### config.mk
export PLATFORM = ihp-sg13g2
export DESIGN_NAME = multicycle_controller
export DESIGN_NICKNAME = d
export VERILOG_FILES = /design/src/rtl/multicycle_controller.sv
export SDC_FILE = /design/constraint.sdc
export NUM_CORES = 1
export LEC_CHECK = 0
export BUFFER_PORTS_ARGS = -buffer_cell sg13g2_buf_2
export CORE_AREA = 25 25 88 91
export DETAILED_ROUTE_END_ITERATION = 8
export DIE_AREA = 0 0 113 116
export SYNTH_ARGS = -nofsm -noshare
export SYNTH_HDL_FRONTEND = slang
export SYNTH_SLANG_ARGS = --single-unit
export TNS_END_PERCENT = 100
### constraint.sdc
create_clock -name clk -period 2.25 [get_ports clk]
set_input_delay 0.45 -clock clk [delete_from_list [all_inputs] [get_ports clk]]
set_output_delay 0.45 -clock clk [all_outputs]
set_load 0.01 [all_outputs]
### src/rtl/multicycle_controller.sv
// ============================================================================
// Module   : multicycle_controller
// Purpose  : RV32I multicycle main controller (FSM + ImmSrc decode).
// Revision : 1.0 - initial release
// ============================================================================
`default_nettype none

module multicycle_controller #(
    parameter int MEM_HANDSHAKE = 1,
    parameter int M_EXT         = 0
) (
    input  logic       clk,
    input  logic       reset,
    input  logic [6:0] op,
    input  logic [2:0] funct3,
    input  logic       funct7_b0,
    input  logic       Zero,
    input  logic       ALUR31,
    input  logic       mem_ready,
    input  logic       mul_done,
    output logic       PCWrite,
    output logic       IRWrite,
    output logic       RegWrite,
    output logic       MemWrite,
    output logic       AdrSrc,
    output logic [1:0] ALUSrcA,
    output logic [1:0] ALUSrcB,
    output logic [1:0] ResultSrc,
    output logic [1:0] ALUOp,
    output logic [2:0] ImmSrc,
    output logic       mem_req,
    output logic       mul_start,
    output logic       illegal,
    output logic       instr_retired
);

    typedef enum logic [3:0] {
        S_FETCH    = 4'd0,
        S_DECODE   = 4'd1,
        S_MEMADR   = 4'd2,
        S_MEMREAD  = 4'd3,
        S_MEMWB    = 4'd4,
        S_MEMWRITE = 4'd5,
        S_EXECR    = 4'd6,
        S_EXECI    = 4'd7,
        S_ALUWB    = 4'd8,
        S_BRANCH   = 4'd9,
        S_JAL      = 4'd10,
        S_JALR     = 4'd11,
        S_LUIWB    = 4'd12,
        S_MULSTART = 4'd13,
        S_MULWAIT  = 4'd14,
        S_TRAP     = 4'd15
    } state_t;

    localparam logic [6:0] c_OP_LOAD   = 7'b0000011;
    localparam logic [6:0] c_OP_STORE  = 7'b0100011;
    localparam logic [6:0] c_OP_RTYPE  = 7'b0110011;
    localparam logic [6:0] c_OP_ITYPE  = 7'b0010011;
    localparam logic [6:0] c_OP_BRANCH = 7'b1100011;
    localparam logic [6:0] c_OP_JAL    = 7'b1101111;
    localparam logic [6:0] c_OP_JALR   = 7'b1100111;
    localparam logic [6:0] c_OP_LUI    = 7'b0110111;
    localparam logic [6:0] c_OP_AUIPC  = 7'b0010111;

    state_t state_q, state_d;
    logic   w_ready;
    logic   w_take_branch;
    logic   w_branch_legal;

    assign w_ready        = (MEM_HANDSHAKE != 0) ? mem_ready : 1'b1;
    assign w_branch_legal = (funct3[2:1] != 2'b01);

    always_comb begin
        w_take_branch = 1'b0;
        case (funct3)
            3'b000:          w_take_branch = Zero;
            3'b001:          w_take_branch = ~Zero;
            3'b100, 3'b110:  w_take_branch = ALUR31;
            3'b101, 3'b111:  w_take_branch = ~ALUR31;
            default:         w_take_branch = 1'b0;
        endcase
    end

    always_comb begin
        ImmSrc = 3'b000;
        case (op)
            c_OP_STORE:              ImmSrc = 3'b001;
            c_OP_BRANCH:             ImmSrc = 3'b010;
            c_OP_JAL:                ImmSrc = 3'b011;
            c_OP_LUI, c_OP_AUIPC:    ImmSrc = 3'b100;
            default:                 ImmSrc = 3'b000;
        endcase
    end

    always_ff @(posedge clk) begin
        if (reset) state_q <= S_FETCH;
        else       state_q <= state_d;
    end

    always_comb begin
        state_d       = state_q;
        PCWrite       = 1'b0;
        IRWrite       = 1'b0;
        RegWrite      = 1'b0;
        MemWrite      = 1'b0;
        AdrSrc        = 1'b0;
        ALUSrcA       = 2'b00;
        ALUSrcB       = 2'b00;
        ResultSrc     = 2'b00;
        ALUOp         = 2'b00;
        mem_req       = 1'b0;
        mul_start     = 1'b0;
        illegal       = 1'b0;
        instr_retired = 1'b0;
        case (state_q)
            S_FETCH: begin
                mem_req   = 1'b1;
                ALUSrcB   = 2'b10;
                ResultSrc = 2'b10;
                IRWrite   = w_ready;
                PCWrite   = w_ready;
                if (w_ready) state_d = S_DECODE;
            end
            S_DECODE: begin
                // Precompute PC-relative target into ALUOut for branch/jal.
                ALUSrcA = 2'b01;
                ALUSrcB = 2'b01;
                case (op)
                    c_OP_LOAD, c_OP_STORE: state_d = S_MEMADR;
                    c_OP_RTYPE:  state_d = ((M_EXT != 0) && funct7_b0) ? S_MULSTART : S_EXECR;
                    c_OP_ITYPE, c_OP_AUIPC: state_d = S_EXECI;
                    c_OP_BRANCH: state_d = S_BRANCH;
                    c_OP_JAL:    state_d = S_JAL;
                    c_OP_JALR:   state_d = S_JALR;
                    c_OP_LUI:    state_d = S_LUIWB;
                    default:     state_d = S_TRAP;
                endcase
            end
            S_MEMADR: begin
                ALUSrcA = 2'b10;
                ALUSrcB = 2'b01;
                state_d = (op == c_OP_LOAD) ? S_MEMREAD : S_MEMWRITE;
            end
            S_MEMREAD: begin
                mem_req = 1'b1;
                AdrSrc  = 1'b1;
                if (w_ready) state_d = S_MEMWB;
            end
            S_MEMWB: begin
                ResultSrc     = 2'b01;
                RegWrite      = 1'b1;
                instr_retired = 1'b1;
                state_d       = S_FETCH;
            end
            S_MEMWRITE: begin
                mem_req       = 1'b1;
                AdrSrc        = 1'b1;
                MemWrite      = w_ready;
                instr_retired = w_ready;
                if (w_ready) state_d = S_FETCH;
            end
            S_EXECR: begin
                ALUSrcA = 2'b10;
                ALUOp   = 2'b10;
                state_d = S_ALUWB;
            end
            S_EXECI: begin
                // auipc reuses this state but adds the immediate to OldPC.
                if (op == c_OP_AUIPC) begin
                    ALUSrcA = 2'b01;
                    ALUOp   = 2'b00;
                end else begin
                    ALUSrcA = 2'b10;
                    ALUOp   = 2'b10;
                end
                ALUSrcB = 2'b01;
                state_d = S_ALUWB;
            end
            S_ALUWB: begin
                RegWrite      = 1'b1;
                instr_retired = 1'b1;
                state_d       = S_FETCH;
            end
            S_BRANCH: begin
                ALUSrcA       = 2'b10;
                ALUOp         = 2'b01;
                PCWrite       = w_take_branch;
                instr_retired = w_branch_legal;
                state_d       = w_branch_legal ? S_FETCH : S_TRAP;
            end
            S_JAL: begin
                ALUSrcA = 2'b01;
                ALUSrcB = 2'b10;
                PCWrite = 1'b1;
                state_d = S_ALUWB;
            end
            S_JALR: begin
                ALUSrcA = 2'b10;
                ALUSrcB = 2'b01;
                state_d = S_JAL;
            end
            S_LUIWB: begin
                ResultSrc     = 2'b11;
                RegWrite      = 1'b1;
                instr_retired = 1'b1;
                state_d       = S_FETCH;
            end
            S_MULSTART: begin
                mul_start = 1'b1;
                state_d   = S_MULWAIT;
            end
            S_MULWAIT: begin
                if (mul_done) begin
                    RegWrite      = 1'b1;
                    ResultSrc     = 2'b10;
                    instr_retired = 1'b1;
                    state_d       = S_FETCH;
                end
            end
            S_TRAP: begin
                illegal = 1'b1;
            end
            default: state_d = S_FETCH;
        endcase

        // Reset suppresses every side effect, whatever state we are in.
        if (reset) begin
            PCWrite       = 1'b0;
            IRWrite       = 1'b0;
            RegWrite      = 1'b0;
            MemWrite      = 1'b0;
            mem_req       = 1'b0;
            mul_start     = 1'b0;
            instr_retired = 1'b0;
        end
    end

endmodule

`default_nettype wire
# Word-level counts from Yosys, hierarchy flattened
# Index checks and enable logic that the tools add are counted.
word_totals:
  out_inout_bits: 20
  input_bits: 17
  reg_bits: 4
op_classes:
  eq_ne: 34
  n_reduce_logical: 17
  bitwise: 2
  mux: 34
op_table:
  columns: ["op", "n"]
  rows:
  - ["$pmux W4 S11", 1]
  - ["$eq A4 B4 Y1 const B", 8]
  - ["$pmux W4 S7", 1]
  - ["$eq A7 B6 Y1 const B", 3]
  - ["$eq A7 B7 Y1 const B", 3]
  - ["$mux W4", 5]
  - ["$eq A4 B3 Y1 const B", 4]
  - ["$reduce_or A2 Y1", 8]
  - ["$eq A7 B5 Y1 const B", 2]
  - ["$mux W1", 14]
  - ["$eq A3 B3 Y1 const B", 4]
  - ["$pmux W2 S3", 2]
  - ["$pmux W3 S4", 1]
  - ["$reduce_bool A11 Y1", 1]
  - ["$reduce_or A3 Y1", 3]
  - ["$eq A4 B2 Y1 const B", 2]
  - ["$ne A2 B2 Y1 const B", 4]
  - ["$pmux W1 S4", 2]
  - ["$pmux W2 S4", 1]
  - ["$reduce_or A4 Y1", 2]
  - ["$eq A7 B2 Y1 const B", 1]
  - ["$mux W2", 3]
  - ["$reduce_and A5 Y1", 1]
  - ["$eq A4 B1 Y1 const B", 1]
  - ["other kinds (9)", 10]

# Logic depth before layout (Yosys ltp)
# Gate-level depths: netlist of the first run.
depth:
  depth_word: 5
  depth_mapped: 6
  ltp_nobuf: 5

# Least setup slack after synthesis of the first run
# OpenSTA, ideal clock, no wires.
synth_path:
  kind: "input port to output port"
  startpoint: "input port op[6]"
  endpoint: "output port ALUSrcA[1]"
  t_arrival_ps: 1031
  stages: 5
  slack_ps: 769
  cell_sequence: "nor2_1 > nor2b_1 > nand3_1 > a21oi_1 > o21ai_1"
synth_via:
  elab_chain_len: 3
synth_rtl:
  columns: ["item", "line_no", "text"]
  rows:
  - ["start, declared", "14", "input logic [6:0] op,"]
  - ["$eq A7 B5 Y1", "170", "if (op == c_OP_AUIPC) begin"]
  - ["$mux W2", "170", null]
  - ["$pmux W2 S3", "116", "case (state_q)"]
  - ["end, declared", "26", "output logic [1:0] ALUSrcA,"]
# No other way between the ends.

# Worst setup path after layout of the first run
layout_path:
  startpoint: "input port op[6]"
  endpoint: "output port ALUSrcA[0]"
# Same word-level chain as after synthesis.

==> results.toml, run 1 <==
[run_status]
outcome = "completed"

[sta]
grt_setup_unrepaired = "false"
setup-violations-final = 0
timing.final.crit_share_pct = 79.6
skew_ns = 0.00244
timing.final.max_slew_violations = 0
period_needed_ns = 1.79
worst_slack_ns = 0.458
worst_pin_slew_ns = 0.237
report.final.hold_viol_count = 0
relSlewSlack_pct = 90.6
finalSetupTns_ns = 0
maxClockFrequency_ghz = 0.558
max_fanout_violation_count = 0

[logic_synthesis]
post_synth_inst_count = 130
dominantRegCellSynth = "dfrbpq_1"
sequential_to_total_area_share_from_yosys_stat_pct = 13.8
mappedNetlistArea_mm2 = 0.00142
synth.lib_cells_used.distinct = 28
synth.avg_cell_area_um2 = 11.0
synth_seq_cells = 4
warning_count_from_the_yosys_run = 1

[clock_tree]
cts_tree = "done"
cts-htree-levels = 1
tritoncts_num_sinks = 4
cts_repair_resize_count = 0
cts.clk_slew.worst_paths_ns = 0.03
insertion_delay_ns = 0.14
cts_buffer_depth = 2
cts.root.buffer_cell = "buf_2"
cts_post_setup_buffers_inserted = 0
hold_buffers = 0
cts_inserted_buffers = 3

[job]
max_cap_violations = 0

[finish]
max_flop_register = "state_q"
final_cell_area_mm2 = 0.00177
postLayoutCoreUtil_pct = 44.1
final_common_cell = "buf_2"
multi_input_area_mm2 = 0.00109
commonest_non_fill_non_tap_cells_in_the_layout = "38 x buf_2, 17 x nor2_1, 11 x o21ai_1"
fillers = 289
design.final.nets = 191
ff_latch_area_um2 = 196
flow.area_growth_from_synthesis_pct = 24.1
largest_register_ff_count = 4
largestRegisters = "state_q x4"
final_layout_size_suffix_gt1_share_pct = 22.7
antennaDiodeCount = 0

[floorplanning]
core_area_mm2 = 0.00401
num_tap_cells = 0
die_width_um = 113
dieHeight_um = 116
initial_utilization_pct = 35.5
rows = 17
boundaryPins = 37
die_area_mm2 = 0.0131

[place]
dpl-instance-area_mm2 = 0.00174
port-buffer-count = 35
hpwlAfterDp_mm = 3.49
pre_cts_slack_ns = 0.458
place_congestion = 0.483

[global_route]
globalRouteTotalUtil_pct = 4.32
antenna_found_initial = 0
grt-ovfl-total = 0
grt_max_degree = 9
wire_length_of_the_first_global_routing_pass_mm = 6.44
grt_pass1_vias = 1014

[pwr]
p_clk_share_pct = 6.3
p_int_mw = 0.372
p_per_area_mw_per_mm2 = 388
switching_share_pct = 45.8
power.net_switching_mw = 0.314
seq_power_share_pct = 23.6
comb_power_share_pct = 70.1
vdd.ir_drop.worst_uv = 4790
pleak_nw = 141

[drt]
drt_pre_antenna_iters = 4
via_per_inst = 5.72
detail-route-antenna-nets = 0
vias = 984
postRouteWirelength_mm = 4.07
drtIter0Drc = 53
drcViolationCount = 0
wire_per_inst_um = 23.7

[critical_path]
timing_worst_setup_path_type = "in -> out"
worst_setup_path_start_kind = "primary input"
endpoint_kind = "output pin"
path_max_fanout = 7
arrival_ns = 1.34
timing.critical_path.required_ns = 1.80

[hold_path]
worst_hold_path_type = "in -> reg"
## critical path, stage by stage
cell and delay [ns]:
buf_2 0.09, nor2_1 0.18, nand2b_1 0.11, nor4_1 0.20, o21ai_1 0.13, o21ai_1 0.07, buf_2 0.11
## cells in the mapped netlist (3+ instances only)
cell	instances	area (µm²)
a21oi_1	7	63.5
a221oi_1	5	72.6
and2_1	9	81.6
and3_1	3	38.1
buf_1	5	36.3
dfrbpq_1	4	196
inv_1	7	38.1
mux2_1	3	54.4
nand2_1	9	65.3
nand2b_1	5	45.4
nand3_1	8	72.6
nand3b_1	3	38.1
nor2_1	17	123
nor2b_1	6	54.4
nor3_1	5	45.4
nor4_1	4	43.5
o21ai_1	11	99.8
or2_1	3	27.2
xor2_1	4	58.1
## power groups by stage
stage / Clock, mW / Sequential, mW / Combinational (mW)
floorplan: 0 / 0.147 / 0.341
global placement: 0 / 0.161 / 0.473
detailed placement: 0 / 0.163 / 0.479
CTS: 0.0447 / 0.162 / 0.481
global route: 0.0486 / 0.166 / 0.532
finish: 0.0436 / 0.162 / 0.481
## path summary, 6_finish.rpt
check	startpoint	to	slack, ns	cells past startpoint
setup reg to reg	state_q[3]	state_q[2]	0.93	6
hold reg to reg	state_q[0]	state_q[3]	0.51	2
setup / recovery	op[6]	ALUSrcA[0]	0.46	7
hold / removal	reset	state_q[1]	0.49	2
## stage by stage
step / power, mW / cells / hold slack (ns)
4_1_cts: 0.688 / 172 / 0.489
3_3_place_gp: 0.634 / 169 / 0.485
6_report: 0.687 / 172 / 0.488
2_1_floorplan: 0.488 / 133 / 0.386
5_1_grt: 0.747 / 172 / 0.494
3_5_place_dp: 0.642 / 169 / 0.501
## layer usage
metal	global-route usage, %	wire length [µm]
Metal2	12.3	2500
Metal3	5.63	1430
Metal4	0	136
Metal5	0	0
## final cells by class
cell class              instances  area share, %
inverters                       7           2.16
multi-input cells             110           61.9
clock buffers                   3           1.54
tie cells                       4           1.64
flip-flops and latches          4           11.1
repair buffers                 44           21.7
## cells by family (layout without fill, tap and decap cells)
logic type | after synthesis | in the layout | synth area share (%)
simple gates | 75 | 75 | 47.4
compound gates | 26 | 26 | 19.1
buf+inv | 15 | 54 | 8.92
xor+xnor | 5 | 5 | 5.10
mux | 4 | 4 | 5.22
flops | 4 | 4 | 13.8
other cells | 1 | 4 | 0.510
(Power assumes the default switching activity.)
==> run 2: changes to the inputs <==
clock period = 1.8 ns   (was 2.25 ns; I/O delays follow)
==> results.toml, run 2 (synthesis results as in run 1) <==
[finish]
stdcell_count = 173
commonest_non_fill_non_tap_cells_in_the_layout = "38 x buf_2, 17 x nor2_1, 11 x o21ai_1, 10 x buf_1"
ff_latch_area_um2 = 196
fillers = 286
flow.area_growth_from_synthesis_pct = 24.6
final_common_cell = "buf_2"
largestRegisters = "state_q x4"
max_flop_register = "state_q"
design.final.nets = 192
final_layout_size_suffix_gt1_share_pct = 22.5
multi_input_area_mm2 = 0.00109
postLayoutCoreUtil_pct = 44.3
largest_register_ff_count = 4
antennaDiodeCount = 0

[sta]
worst_pin_slew_ns = 0.225
maxClockFrequency_ghz = 0.625
relSlewSlack_pct = 91.0
timing.final.crit_share_pct = 89.0
skew_ns = 0.00275
fin_hold_ws_ns = 0.399
grt_setup_unrepaired = "false"
report.final.hold_viol_count = 0
timing.final.max_slew_violations = 0
max_fanout_violation_count = 0
setup-violations-final = 0
period_needed_ns = 1.60
finalSetupTns_ns = 0

[clock_tree]
hold_buffers = 0
cts_post_setup_buffers_inserted = 0
tritoncts_num_sinks = 4
cts-htree-levels = 1
insertion_delay_ns = 0.14
cts_repair_resize_count = 0
cts.clk_slew.worst_paths_ns = 0.03
cts.root.buffer_cell = "buf_2"
cts_inserted_buffers = 3
cts_tree = "done"
cts_buffer_depth = 2

[floorplanning]
dieHeight_um = 116
num_tap_cells = 0
rows = 17
die_width_um = 113
boundaryPins = 37
initial_utilization_pct = 35.5
core_area_mm2 = 0.00401
die_area_mm2 = 0.0131

[critical_path]
rrSetupSlack_ns = 0.56
critical_path.max_stage_delay_ns = 0.20
critical_path.top_delay_family = "simple AND/OR/NAND/NOR gates"
critical_path.cell_chain = "buf_2 -> nor2_1 -> nand2b_1 -> nor4_1 -> o21ai_1 -> o21ai_1 -> buf_2"
worst_setup_path_start_kind = "primary input"
crit_slowest_cell = "nor4_1"
endpoint_kind = "output pin"
r2r_start = "state_q[1]"
timing_worst_setup_path_type = "in -> out"
path_max_fanout = 7
worst_r2r_endpoint = "state_q[2]"
arrival_ns = 1.24
timing.critical_path.required_ns = 1.44
rr_worst_depth = 7
path_buf_inv = 2

[pwr]
pleak_nw = 142
p_per_area_mw_per_mm2 = 484
report.power.total_mw = 0.859
vdd.ir_drop.worst_uv = 12700

[hold_path]
worst_hold_path_type = "in -> reg"
worst_hold_startpoint = "reset"
holdPathEnd = "state_q[3]"
hold_path_depth = 2

[global_route]
grt_pass1_vias = 990
global_route.usage.metal4_pct = 0
grt-ovfl-total = 0
gr-usage-metal3_pct = 5.68
antenna_found_initial = 0
globalRouteTotalUtil_pct = 4.31
top_usage_layer = "Metal2"
wire_length_of_the_first_global_routing_pass_mm = 6.37
grt_util_metal2_pct = 12.2
grt_max_degree = 9

[place]
hpwlAfterDp_mm = 3.48
placedCellCount = 170
port-buffer-count = 35
place_congestion = 0.482

[drt]
vias = 1007
drt_pre_antenna_iters = 4
via_per_inst = 5.82
detail-route-antenna-nets = 0
postRouteWirelength_mm = 4.04
drtIter0Drc = 78
drcViolationCount = 0
wire_per_inst_um = 23.4

[job]
max_cap_violations = 0

[run_status]
outcome = "completed"
-- run 2: changes by cell type in the layout (fill, tap and decap cells not counted) --
cell | previous run | this run
buf_1 | 9 | 10
-- run 2: cell type report --
class / count / area share [%]
Multi-Input combinational cell: 110 / 61.7
Sequential cell: 4 / 11.0
Inverter: 7 / 2.15
Timing Repair Buffer: 45 / 22.0
Clock buffer: 3 / 1.53
Tie cell: 4 / 1.64
-- run 2: worst register-to-register path, stage delays in order (launching register included) --
cell and delay, ns:
dfrbpq_1 0.21, buf_1 0.15, buf_1 0.19, nand3b_1 0.11, a21oi_1 0.05, a221oi_1 0.17, and3_1 0.17, a221oi_1 0.06
-- run 2: through the flow --
step / worst slack (ns) / cell area (µm²)
detailed placement: 0.196 / 1750
finish: 0.199 / 1770
CTS: 0.197 / 1770
global placement: 0.216 / 1750
floorplan: 0.499 / 1450
global route: 0.0575 / 1770
-- run 2: worst max-delay path by stage --
stage / start / end / slack (ns) / cells after the start
3_5_place_dp: op[6] / ALUSrcA[0] / 0.20 / 7
5_1_grt: op[6] / ALUSrcA[1] / 0.06 / 7
2_1_floorplan: op[6] / ALUSrcA[1] / 0.50 / 5
3_3_place_gp: op[6] / ALUSrcA[0] / 0.22 / 7
4_1_cts: op[6] / ALUSrcA[0] / 0.20 / 7
6_report: op[6] / ALUSrcA[0] / 0.20 / 7
-- run 2: where the power goes --
group          switching, mW  internal (mW)
sequential            0.0323          0.168
clock                 0.0233         0.0325
combinational          0.336          0.267
-- run 2: per-layer routing --
metal / share of wire, % / routed length, µm / vias to the layer above
Metal1: - / - / 538
Metal2: 62 / 2490 / 441
Metal3: 36 / 1450 / 28
Metal4: 2.4 / 97 / 0
Metal5: 0 / 0 / -
==> run 3: changes to the inputs <==
ABC_AREA = 1   (was unset)
CELL_PAD_IN_SITES_DETAIL_PLACEMENT = 0   (was unset)
CELL_PAD_IN_SITES_GLOBAL_PLACEMENT = 1   (was unset)
CORE_AREA = unset   (was 25 25 88 91)
CORE_MARGIN = 25   (was unset)
CORE_UTILIZATION = 34   (was unset)
DIE_AREA = unset   (was 0 0 113 116)
PLACE_DENSITY_LB_ADDON = 0.1   (was unset)
==> results.toml, run 3 <==
[finish]
final_common_cell = "buf_2"
max_flop_register = "state_q"
antennaDiodeCount = 0
final_layout_size_suffix_gt1_share_pct = 29.9
flow.area_growth_from_synthesis_pct = 25.1
largestRegisters = "state_q x4"
fillers = 281
design.final.nets = 193
largest_register_ff_count = 4
ff_latch_area_um2 = 196
commonest_non_fill_non_tap_cells_in_the_layout = "38 x buf_2, 32 x nand2_1, 17 x nor2_1, 15 x inv_1"
multi_input_area_um2 = 945

[drt]
detail-route-antenna-nets = 0
top_layer_reached_by_signal_wires = "Metal4"
vias = 870
metal4_length_um = 4
metal3WireLength_mm = 1.46
postRouteWirelength_mm = 3.43
drtIter0Drc = 64
via_per_inst = 5.00
wire_per_inst_um = 19.7
drt_metal2_wl_mm = 1.97
drt_pre_antenna_iters = 4
drcViolationCount = 0

[global_route]
wire_length_of_the_first_global_routing_pass_mm = 5.36
grt_max_degree = 8
grt-ovfl-total = 0
grt_pass1_vias = 914
globalRouteTotalUtil_pct = 3.89
antenna_found_initial = 0

[critical_path]
rrSetupSlack_ns = 0.61
arrival_ns = 1.17
rr_worst_depth = 9
worst_r2r_endpoint = "state_q[1]"
timing_worst_setup_path_type = "in -> out"
path_max_fanout = 4
startpoint = "op[0]"
r2r_start = "state_q[0]"
endpoint_kind = "output pin"
worst_setup_path_start_kind = "primary input"
timing.critical_path.required_ns = 1.44

[logic_synthesis]
synth.avg_cell_area_um2 = 9.84
post_synth_inst_count = 133
synthTopCellsByArea = "nand2_1 18%, dfrbpq_1 15%, nor2_1 9.4%, a21oi_1 7.6%, nor3_1 7.6%"
synth_seq_cells = 4
synth.lib_cells_used.distinct = 23
synth.top_cell.area_share_pct = 17.8
warning_count_from_the_yosys_run = 1
synth_area_leader_cell = "nand2_1"
dominantRegCellSynth = "dfrbpq_1"
ys_top_cells_by_count = "32 x nand2_1, 17 x nor2_1, 15 x inv_1"
mappedNetlistArea_mm2 = 0.00131
synth.most_common_cell = "nand2_1"
sequential_to_total_area_share_from_yosys_stat_pct = 15.0

[hold_path]
holdPathEnd = "state_q[1]"
hold_path_depth = 2
worst_hold_path_type = "in -> reg"
worst_hold_startpoint = "reset"

[clock_tree]
cts.clk_slew.worst_paths_ns = 0.03
cts_buffer_depth = 2
cts_repair_resize_count = 0
cts.root.buffer_cell = "buf_2"
cts_tree = "done"
insertion_delay_ns = 0.13
cts-htree-levels = 1
tritoncts_num_sinks = 4
cts_inserted_buffers = 3
hold_buffers = 0
cts_post_setup_buffers_inserted = 0

[floorplanning]
initial_utilization_pct = 35.2
die_area_mm2 = 0.0126
rows = 16
core_area_mm2 = 0.00372
num_tap_cells = 0
boundaryPins = 37
die_width_um = 112
dieHeight_um = 112

[sta]
grt_setup_unrepaired = "false"
timing.final.max_slew_violations = 0
worst_pin_slew_ns = 0.248
timing.final.crit_share_pct = 84.9
skew_ns = 0.0000814
report.final.hold_viol_count = 0
maxClockFrequency_ghz = 0.655
max_fanout_violation_count = 0
finalSetupTns_ns = 0
period_needed_ns = 1.53
relSlewSlack_pct = 90.1
setup-violations-final = 0

[place]
hpwlAfterDp_mm = 3.09
port-buffer-count = 35
place_congestion = 0.483

[run_status]
outcome = "completed"

[pwr]
pleak_nw = 130
p_per_area_mw_per_mm2 = 436
report.power.total_mw = 0.714
vdd.ir_drop.worst_uv = 3560

[job]
max_cap_violations = 0
==> run 3: per-stage QoR <==
step | instances | worst slack, ns | instance area [µm²] | hold slack, ns | utilization [%]
after floorplan | 136 | 0.502 | 1330 | 0.399 | -
after global placement | 171 | 0.287 | 1610 | 0.452 | 43.3
after detailed placement | 171 | 0.267 | 1610 | 0.450 | 43.3
after CTS | 174 | 0.266 | 1640 | 0.382 | 44.0
after global routing | 174 | 0.163 | 1640 | 0.385 | 44.0
final | 174 | 0.272 | 1640 | 0.385 | 44.0
==> run 3: cells by family (layout without fill, tap and decap cells) <==
family                 after synthesis  in the layout  synth area share [%]
AO/OA/AOI/OAI                       16             16                  11.6
XOR/XNOR                             1              1                  1.11
buffers and inverters               19             57                  12.2
flip-flops                           4              4                  15.0
other                                1              4                 0.555
AND/OR/NAND/NOR                     92             92                  59.5
==> run 3: final cells by class <==
| cell class | instances | share of cell area (%) |
|---|---|---|
| clock buffers | 3 | 1.66 |
| inverters | 18 | 6.98 |
| multi-input cells | 109 | 57.8 |
| flip-flops and latches | 4 | 12.0 |
| tie cells | 4 | 1.77 |
| repair buffers | 36 | 19.8 |
==> run 3: power by group <==
group | switching (mW) | internal [mW] | total, mW
registers | 0.0456 | 0.167 | 0.212
logic | 0.261 | 0.189 | 0.449
clock network | 0.0198 | 0.0324 | 0.0523
==> run 3: worst max path at each step <==
stage	end	slack, ns	cells past startpoint
6_report	ALUSrcA[1]	0.27	9
5_1_grt	ALUSrcA[1]	0.16	9
4_1_cts	ALUSrcA[1]	0.27	9
3_5_place_dp	ALUSrcA[1]	0.27	9
3_3_place_gp	ALUSrcA[1]	0.29	9
2_1_floorplan	ALUSrcA[1]	0.50	7
==> run 3: worst max-delay path, cell delays in order <==
cell	delay [ns]
buf_2	0.06
nand2_2	0.06
nor2_1	0.13
nand2_1	0.10
nor2_1	0.10
nand3_1	0.12
nand2_1	0.07
nand3_1	0.07
buf_2	0.10
==> run 3: metal layers <==
layer   vias up  global-route usage, %
Metal1      510                      -
Metal2      354                   9.73
Metal5        -                      0
Metal3        6                   6.23
Metal4        0                      0
